## config.mk

```make
export PLATFORM = ihp-sg13g2
export DESIGN_NAME = uart_tx_sched_flat
export DESIGN_NICKNAME = d
export VERILOG_FILES = /design/src/rtl/uart_tx_sched_if.sv /design/src/rtl/uart_tx_sched.sv /design/src/flat_wrapper.sv
export SDC_FILE = /design/constraint.sdc
export NUM_CORES = 1
export LEC_CHECK = 0
export ABC_CLOCK_PERIOD_IN_PS = 1780
export BUFFER_PORTS_ARGS = -buffer_cell sg13g2_buf_1
export CORE_ASPECT_RATIO = 1.5
export CORE_MARGIN = 17
export CORE_UTILIZATION = 30
export DETAILED_ROUTE_END_ITERATION = 6
export SETUP_SLACK_MARGIN = 0.02
export SLEW_MARGIN = 20
export SYNTH_ARGS = -nofsm -noshare
export SYNTH_HDL_FRONTEND = slang
export SYNTH_SLANG_ARGS = --single-unit
```

## constraint.sdc

```tcl
create_clock -name sysclk -period 1.78 [get_ports sysclk]
set_clock_uncertainty 0.1 [all_clocks]
set_input_delay 0.089 -clock sysclk [delete_from_list [all_inputs] [get_ports sysclk]]
set_output_delay 0.089 -clock sysclk [all_outputs]
set_load 0.005 [all_outputs]
```

## src/rtl/uart_tx_sched_if.sv

```systemverilog
// Requester and transmitter signals shared between uart_tx_sched and its environment.
// The slave modport is the scheduler's view; master is the driving side.
interface uart_tx_sched_if #(
    parameter int NREQ = 4
);
    logic [NREQ-1:0]   req_valid_i;
    logic [8*NREQ-1:0] req_data_i;
    logic [NREQ-1:0]   req_ack_o;
    logic [NREQ-1:0]   grant_o;
    logic [7:0]        tx_data_o;
    logic              tx_start_o;
    logic              tx_busy_i;
    logic              err_timeout_o;

    modport slave (
        input  req_valid_i, req_data_i, tx_busy_i,
        output req_ack_o, grant_o, tx_data_o, tx_start_o, err_timeout_o
    );

    modport master (
        output req_valid_i, req_data_i, tx_busy_i,
        input  req_ack_o, grant_o, tx_data_o, tx_start_o, err_timeout_o
    );
endinterface

```

## src/rtl/uart_tx_sched.sv

```systemverilog
// Round-robin scheduler sharing one UART transmitter among NREQ byte producers,
// with an inter-frame gap and a timeout on a transmitter that stalls.
module uart_tx_sched #(
    parameter int NREQ    = 4,
    parameter int GAP     = 16,
    parameter int TIMEOUT = 4096
) (
    input  logic           sysclk,
    input  logic           reset_n,
    uart_tx_sched_if.slave bus
);
    localparam logic [1:0] ST_IDLE      = 2'd0;
    localparam logic [1:0] ST_WAIT_BUSY = 2'd1;
    localparam logic [1:0] ST_WAIT_DONE = 2'd2;
    localparam logic [1:0] ST_GAP       = 2'd3;

    localparam int PW = (NREQ > 1) ? $clog2(NREQ) : 1;
    localparam int TW = $clog2(TIMEOUT);
    localparam int GW = (GAP > 1) ? $clog2(GAP) : 1;
    localparam logic [TW-1:0] TMAX  = TW'(TIMEOUT - 1);
    localparam logic [GW-1:0] GMAX  = GW'((GAP > 0) ? GAP - 1 : 0);
    localparam logic [PW-1:0] PLAST = PW'(NREQ - 1);

    logic [1:0]      state_q, state_d;
    logic [PW-1:0]   last_q, last_d;
    logic [TW-1:0]   timer_q, timer_d;
    logic [GW-1:0]   gap_q, gap_d;
    logic [NREQ-1:0] ack_q, ack_d;
    logic [NREQ-1:0] grant_q, grant_d;
    logic [7:0]      data_q, data_d;
    logic            start_q, start_d;
    logic            err_q, err_d;

    logic [7:0]      req_byte [NREQ];
    logic            win_found;
    logic [PW-1:0]   win_idx;
    logic [PW-1:0]   cand;
    logic [PW:0]     cand_sum;
    logic            frame_end;

    for (genvar gi = 0; gi < NREQ; gi++) begin : g_unpack
        assign req_byte[gi] = bus.req_data_i[8*gi +: 8];
    end

    // Search last+1, last+2, ... with an explicit wrap so non-power-of-two NREQ works.
    always_comb begin
        win_found = 1'b0;
        win_idx   = last_q;
        cand      = '0;
        cand_sum  = '0;
        for (int i = 1; i <= NREQ; i++) begin
            cand_sum = {1'b0, last_q} + (PW+1)'(i);
            if (cand_sum >= (PW+1)'(NREQ)) begin
                cand_sum = cand_sum - (PW+1)'(NREQ);
            end
            cand = cand_sum[PW-1:0];
            if (!win_found && bus.req_valid_i[cand]) begin
                win_found = 1'b1;
                win_idx   = cand;
            end
        end
    end

    always_comb begin
        state_d   = state_q;
        last_d    = last_q;
        timer_d   = timer_q;
        gap_d     = gap_q;
        grant_d   = grant_q;
        data_d    = data_q;
        ack_d     = '0;
        start_d   = 1'b0;
        err_d     = 1'b0;
        frame_end = 1'b0;
        case (state_q)
            ST_IDLE: begin
                if (win_found && !bus.tx_busy_i) begin
                    data_d  = req_byte[win_idx];
                    grant_d = NREQ'(1) << win_idx;
                    ack_d   = NREQ'(1) << win_idx;
                    start_d = 1'b1;
                    last_d  = win_idx;
                    timer_d = '0;
                    state_d = ST_WAIT_BUSY;
                end
            end
            ST_WAIT_BUSY: begin
                if (bus.tx_busy_i) begin
                    timer_d = '0;
                    state_d = ST_WAIT_DONE;
                end else if (timer_q == TMAX) begin
                    err_d     = 1'b1;
                    frame_end = 1'b1;
                end else begin
                    timer_d = timer_q + 1'b1;
                end
            end
            ST_WAIT_DONE: begin
                if (!bus.tx_busy_i) begin
                    frame_end = 1'b1;
                end else if (timer_q == TMAX) begin
                    err_d     = 1'b1;
                    frame_end = 1'b1;
                end else begin
                    timer_d = timer_q + 1'b1;
                end
            end
            ST_GAP: begin
                if (gap_q == GMAX) begin
                    grant_d = '0;
                    state_d = ST_IDLE;
                end else begin
                    gap_d = gap_q + 1'b1;
                end
            end
            default: begin
                state_d = ST_IDLE;
                grant_d = '0;
                data_d  = '0;
            end
        endcase
        // Normal completion and timeout share the same exit; with no gap we skip straight to IDLE.
        if (frame_end) begin
            if (GAP == 0) begin
                state_d = ST_IDLE;
                grant_d = '0;
            end else begin
                state_d = ST_GAP;
                gap_d   = '0;
            end
        end
    end

    always_ff @(posedge sysclk or negedge reset_n) begin
        if (!reset_n) begin
            state_q <= ST_IDLE;
            last_q  <= PLAST;
            timer_q <= '0;
            gap_q   <= '0;
            ack_q   <= '0;
            grant_q <= '0;
            data_q  <= '0;
            start_q <= 1'b0;
            err_q   <= 1'b0;
        end else begin
            state_q <= state_d;
            last_q  <= last_d;
            timer_q <= timer_d;
            gap_q   <= gap_d;
            ack_q   <= ack_d;
            grant_q <= grant_d;
            data_q  <= data_d;
            start_q <= start_d;
            err_q   <= err_d;
        end
    end

    assign bus.req_ack_o     = ack_q;
    assign bus.grant_o       = grant_q;
    assign bus.tx_data_o     = data_q;
    assign bus.tx_start_o    = start_q;
    assign bus.err_timeout_o = err_q;
endmodule

```

## src/flat_wrapper.sv

```systemverilog
// flat-port wrapper written by rule: the top's interface ports become plain ports
module uart_tx_sched_flat 
#(
    parameter int NREQ    = 4,
    parameter int GAP     = 16,
    parameter int TIMEOUT = 4096
)
  (sysclk, reset_n, bus_req_valid_i, bus_req_data_i, bus_tx_busy_i, bus_req_ack_o, bus_grant_o, bus_tx_data_o, bus_tx_start_o, bus_err_timeout_o);
  uart_tx_sched_if #(.NREQ(NREQ)) bus_i ();
  input  logic sysclk;
  input  logic reset_n;
  input wire logic [$bits(bus_i.req_valid_i)-1:0] bus_req_valid_i;
  input wire logic [$bits(bus_i.req_data_i)-1:0] bus_req_data_i;
  input wire logic [$bits(bus_i.tx_busy_i)-1:0] bus_tx_busy_i;
  output wire logic [$bits(bus_i.req_ack_o)-1:0] bus_req_ack_o;
  output wire logic [$bits(bus_i.grant_o)-1:0] bus_grant_o;
  output wire logic [$bits(bus_i.tx_data_o)-1:0] bus_tx_data_o;
  output wire logic [$bits(bus_i.tx_start_o)-1:0] bus_tx_start_o;
  output wire logic [$bits(bus_i.err_timeout_o)-1:0] bus_err_timeout_o;
  assign bus_i.req_valid_i = bus_req_valid_i;
  assign bus_i.req_data_i = bus_req_data_i;
  assign bus_i.tx_busy_i = bus_tx_busy_i;
  assign bus_req_ack_o = bus_i.req_ack_o;
  assign bus_grant_o = bus_i.grant_o;
  assign bus_tx_data_o = bus_i.tx_data_o;
  assign bus_tx_start_o = bus_i.tx_start_o;
  assign bus_err_timeout_o = bus_i.err_timeout_o;
  uart_tx_sched #(.NREQ(NREQ), .GAP(GAP), .TIMEOUT(TIMEOUT)) u_core (.sysclk(sysclk), .reset_n(reset_n), .bus(bus_i));
endmodule
```

==> impl_metrics.py <==
metrics = {
    "sta": {
        "setup_tns_ns": 0,
        "hold_violations": 0,
        "fin_ws_ns": 0.0874,
        "whs_ns": 0.0104,
        "worst_pin_slew_ns": 0.308,
        "period_share_pct": 95.1,
        "drv_fanout": 0,
        "setup_viol": 0,
        "slew_headroom_pct": 87.7,
        "period_minus_slack_ns": 1.69,
        "slew_viol_final": 0,
        "rsz0062_at_grt": "true",
        "clock.fmax_ghz": 0.591,
    },
    "clocking": {
        "clkSinkCount": 38,
        "clock_latency_ns": 0.23,
        "numCtsBuffers": 9,
        "cts_tree": "done",
        "cts_root_buffer": "buf_4",
        "clk_path_buf_depth": 2,
        "cts.clk_slew.worst_paths_ns": 0.04,
        "h-tree-depth": 3,
    },
    "worst_setup_path": {
        "worstPathArrival_ns": 1.70,
        "critPathLaunchType": "flop",
        "worstPathRequired_ns": 1.79,
        "reg2reg_setup_slack_ns": 0.09,
        "rr_endpoint": "u_core.bus.tx_data_o[0]",
        "r2r-start": "u_core.state_q[1]",
        "endpoint_kind": "flop",
        "critPathKind": "flop to flop",
        "cp_max_fo": 7,
        "r2r_cells": 6,
    },
    "drt": {
        "wl_per_cell_um": 24.2,
        "drc": 0,
        "vias": 2092,
        "wirelength_um": 8140,
        "drt_iter0_markers": 139,
        "drt-pass1-iter-count": 4,
        "antenna_left": 0,
        "via_per_inst": 6.23,
    },
    "synthesis": {
        "syn-num-nets": 278,
        "synthCells": 239,
        "synthMuxAreaShare_pct": 0.940,
        "synth-warning-count": 1,
        "synthXorXnorAreaFrac_pct": 0,
        "synth_compound_area_share_pct": 22.6,
        "synthSimpleGateAreaFrac_pct": 21.8,
        "synth_comb_area_leader": "compound AO/OA/AOI/OAI gates",
        "syn_area_um2": 3860,
        "avgSynthCellArea_um2": 16.1,
        "yosysUniqueCellTypes": 29,
        "seq_area_frac_synth_pct": 48.2,
        "ys_seq_elements": 38,
    },
    "floorplan": {
        "io_pins": 57,
        "tap_cells": 0,
        "fp.coreArea_um2": 12500,
        "start_util_pct": 30.8,
        "dieArea_um2": 21900,
        "rows": 36,
        "chipWidth_um": 127,
        "die_h_um": 173,
    },
    "place": {
        "gp_congestion": 0.564,
        "pre_cts_ws_ns": 0.299,
        "dpl.hpwl_um": 6420,
        "port_buffers": 56,
        "place_inst": 303,
    },
    "cells_and_area": {
        "diodes": 0,
        "drive_gt1_share_pct": 5.06,
        "mostFrequentLayoutCells": "84 x buf_1, 38 x dfrbpq_1, 28 x a21oi_1",
        "fin_nets": 375,
        "synthToLayoutAreaGrowth_pct": 22.8,
        "final_common_cell": "buf_1",
        "layoutNonFillerInstCount": 336,
    },
    "status": {
        "status": "finished, final reports clean",
    },
    "grt": {
        "grt_pass1_wl_um": 13100,
        "groute.usage.overall_pct": 5.27,
        "first_global_vias": 2081,
        "antenna_found_initial": 0,
        "grt_max_degree": 9,
        "grt_remaining_overflow": 0,
    },
    "min_path": {
        "hold_depth": 3,
        "hp-start": "bus_req_data_i[9]",
        "whs_endpoint": "u_core.bus.tx_data_o[1]",
        "hp-class": "primary input to flop",
    },
    "flow_run": {
        "max-cap-violations": 0,
    },
    "power": {
        "finalPower_mw": 2.81,
        "vdd_drop_max_v": 0.00409,
        "leakage_nw": 506,
        "p_per_area_nw_per_um2": 593,
    },
}
[cell type report]
type,instances,area [um2]
Fill cell,807,7800
Sequential cell,38,1860
Clock buffer,9,131
Timing Repair Buffer,102,878
Clock inverter,2,10.9
Multi-Input combinational cell,165,1750
Inverter,20,111
[registers in the layout (all words and copies together) (netlist names)]
signal / flops
u_core.bus.err_timeout_o: 1
u_core.bus.grant_o: 4
u_core.bus.req_ack_o: 4
u_core.bus.tx_data_o: 8
u_core.bus.tx_start_o: 1
u_core.gap_q: 4
u_core.last_q: 2
u_core.state_q: 2
u_core.timer_q: 12
[cell usage after synthesis]
cell type / count / area share (%)
a21o_1: 14 / 4.6
a21oi_1: 28 / 6.6
a221oi_1: 17 / 6.4
a22oi_1: 1 / 0.28
and2_1: 18 / 4.2
and3_1: 2 / 0.66
and4_1: 10 / 3.8
buf_1: 6 / 1.1
buf_2: 9 / 2.1
buf_4: 1 / 0.38
dfrbpq_1: 38 / 48
inv_1: 19 / 2.7
inv_2: 1 / 0.19
mux2_1: 2 / 0.94
nand2_1: 8 / 1.5
nand2b_1: 5 / 1.2
nand3_1: 5 / 1.2
nand3b_1: 3 / 0.99
nand4_1: 4 / 1.1
nor2_1: 8 / 1.5
nor2b_1: 5 / 1.2
nor3_1: 8 / 1.9
nor3_2: 1 / 0.42
nor4_1: 1 / 0.28
nor4_2: 1 / 0.56
o21ai_1: 20 / 4.7
or2_1: 1 / 0.24
or3_1: 1 / 0.33
or4_1: 2 / 0.75
[critical path, stage by stage, from the launching register on]
cell and delay [ns]:
dfrbpq_1 0.23, or4_1 0.26, buf_2 0.12, nor3_2 0.23, buf_1 0.15, a221oi_1 0.08, dlygate4sd3_1 0.41
[power by group]
| group | total (mW) | switching (mW) | internal [mW] |
|---|---|---|---|
| Clock | 0.376 | 0.187 | 0.188 |
| Combinational | 0.823 | 0.433 | 0.390 |
| Sequential | 1.61 | 0.124 | 1.49 |
| Total | 2.81 | 0.744 | 2.07 |
[kinds of logic (layout without fill, tap and decap cells)]
family | count (synthesis) | in the layout
compound gates | 80 | 80
buf+inv | 36 | 133
flops | 38 | 38
mux | 2 | 2
simple gates | 83 | 83
[timing repair]
item | 4_1_cts | 5_1_grt
hold buffers | 14 | 0
endpoints found under the hold margin | 8 | 0
resized for setup | 0 | 4
setup endpoints to repair | 0 | 3
setup buffers | 0 | 9
[per-stage QoR]
stage	utilization (%)	cell area (um2)
global route	37.8	4740
detailed placement	34.3	4300
global placement	34.3	4300
finish	37.8	4740
CTS	37.2	4670
floorplan	-	3860
[routing by layer]
layer	GRT usage [%]	wire length (um)	vias to the layer above
Metal4	0	248	0
Metal3	7.17	3190	52
Metal5	0	0	-
Metal2	14.7	4700	952
Metal1	-	-	1088
[worst max-delay path by stage]
stage | to | cells after the start | slack (ns) | start
floorplan | u_core.timer_q[4] | 6 | 0.58 | u_core.timer_q[0]
finish | u_core.bus.tx_data_o[0] | 6 | 0.09 | u_core.state_q[1]
global route | u_core.bus.tx_data_o[0] | 6 | 0.01 | u_core.state_q[1]
detailed placement | u_core.bus.tx_data_o[1] | 8 | 0.30 | bus_req_valid_i[2]
CTS | u_core.bus.tx_data_o[2] | 7 | 0.02 | u_core.state_q[1]
global placement | u_core.bus.tx_data_o[1] | 8 | 0.31 | bus_req_valid_i[2]
Power figures use the tool's default switching activity.
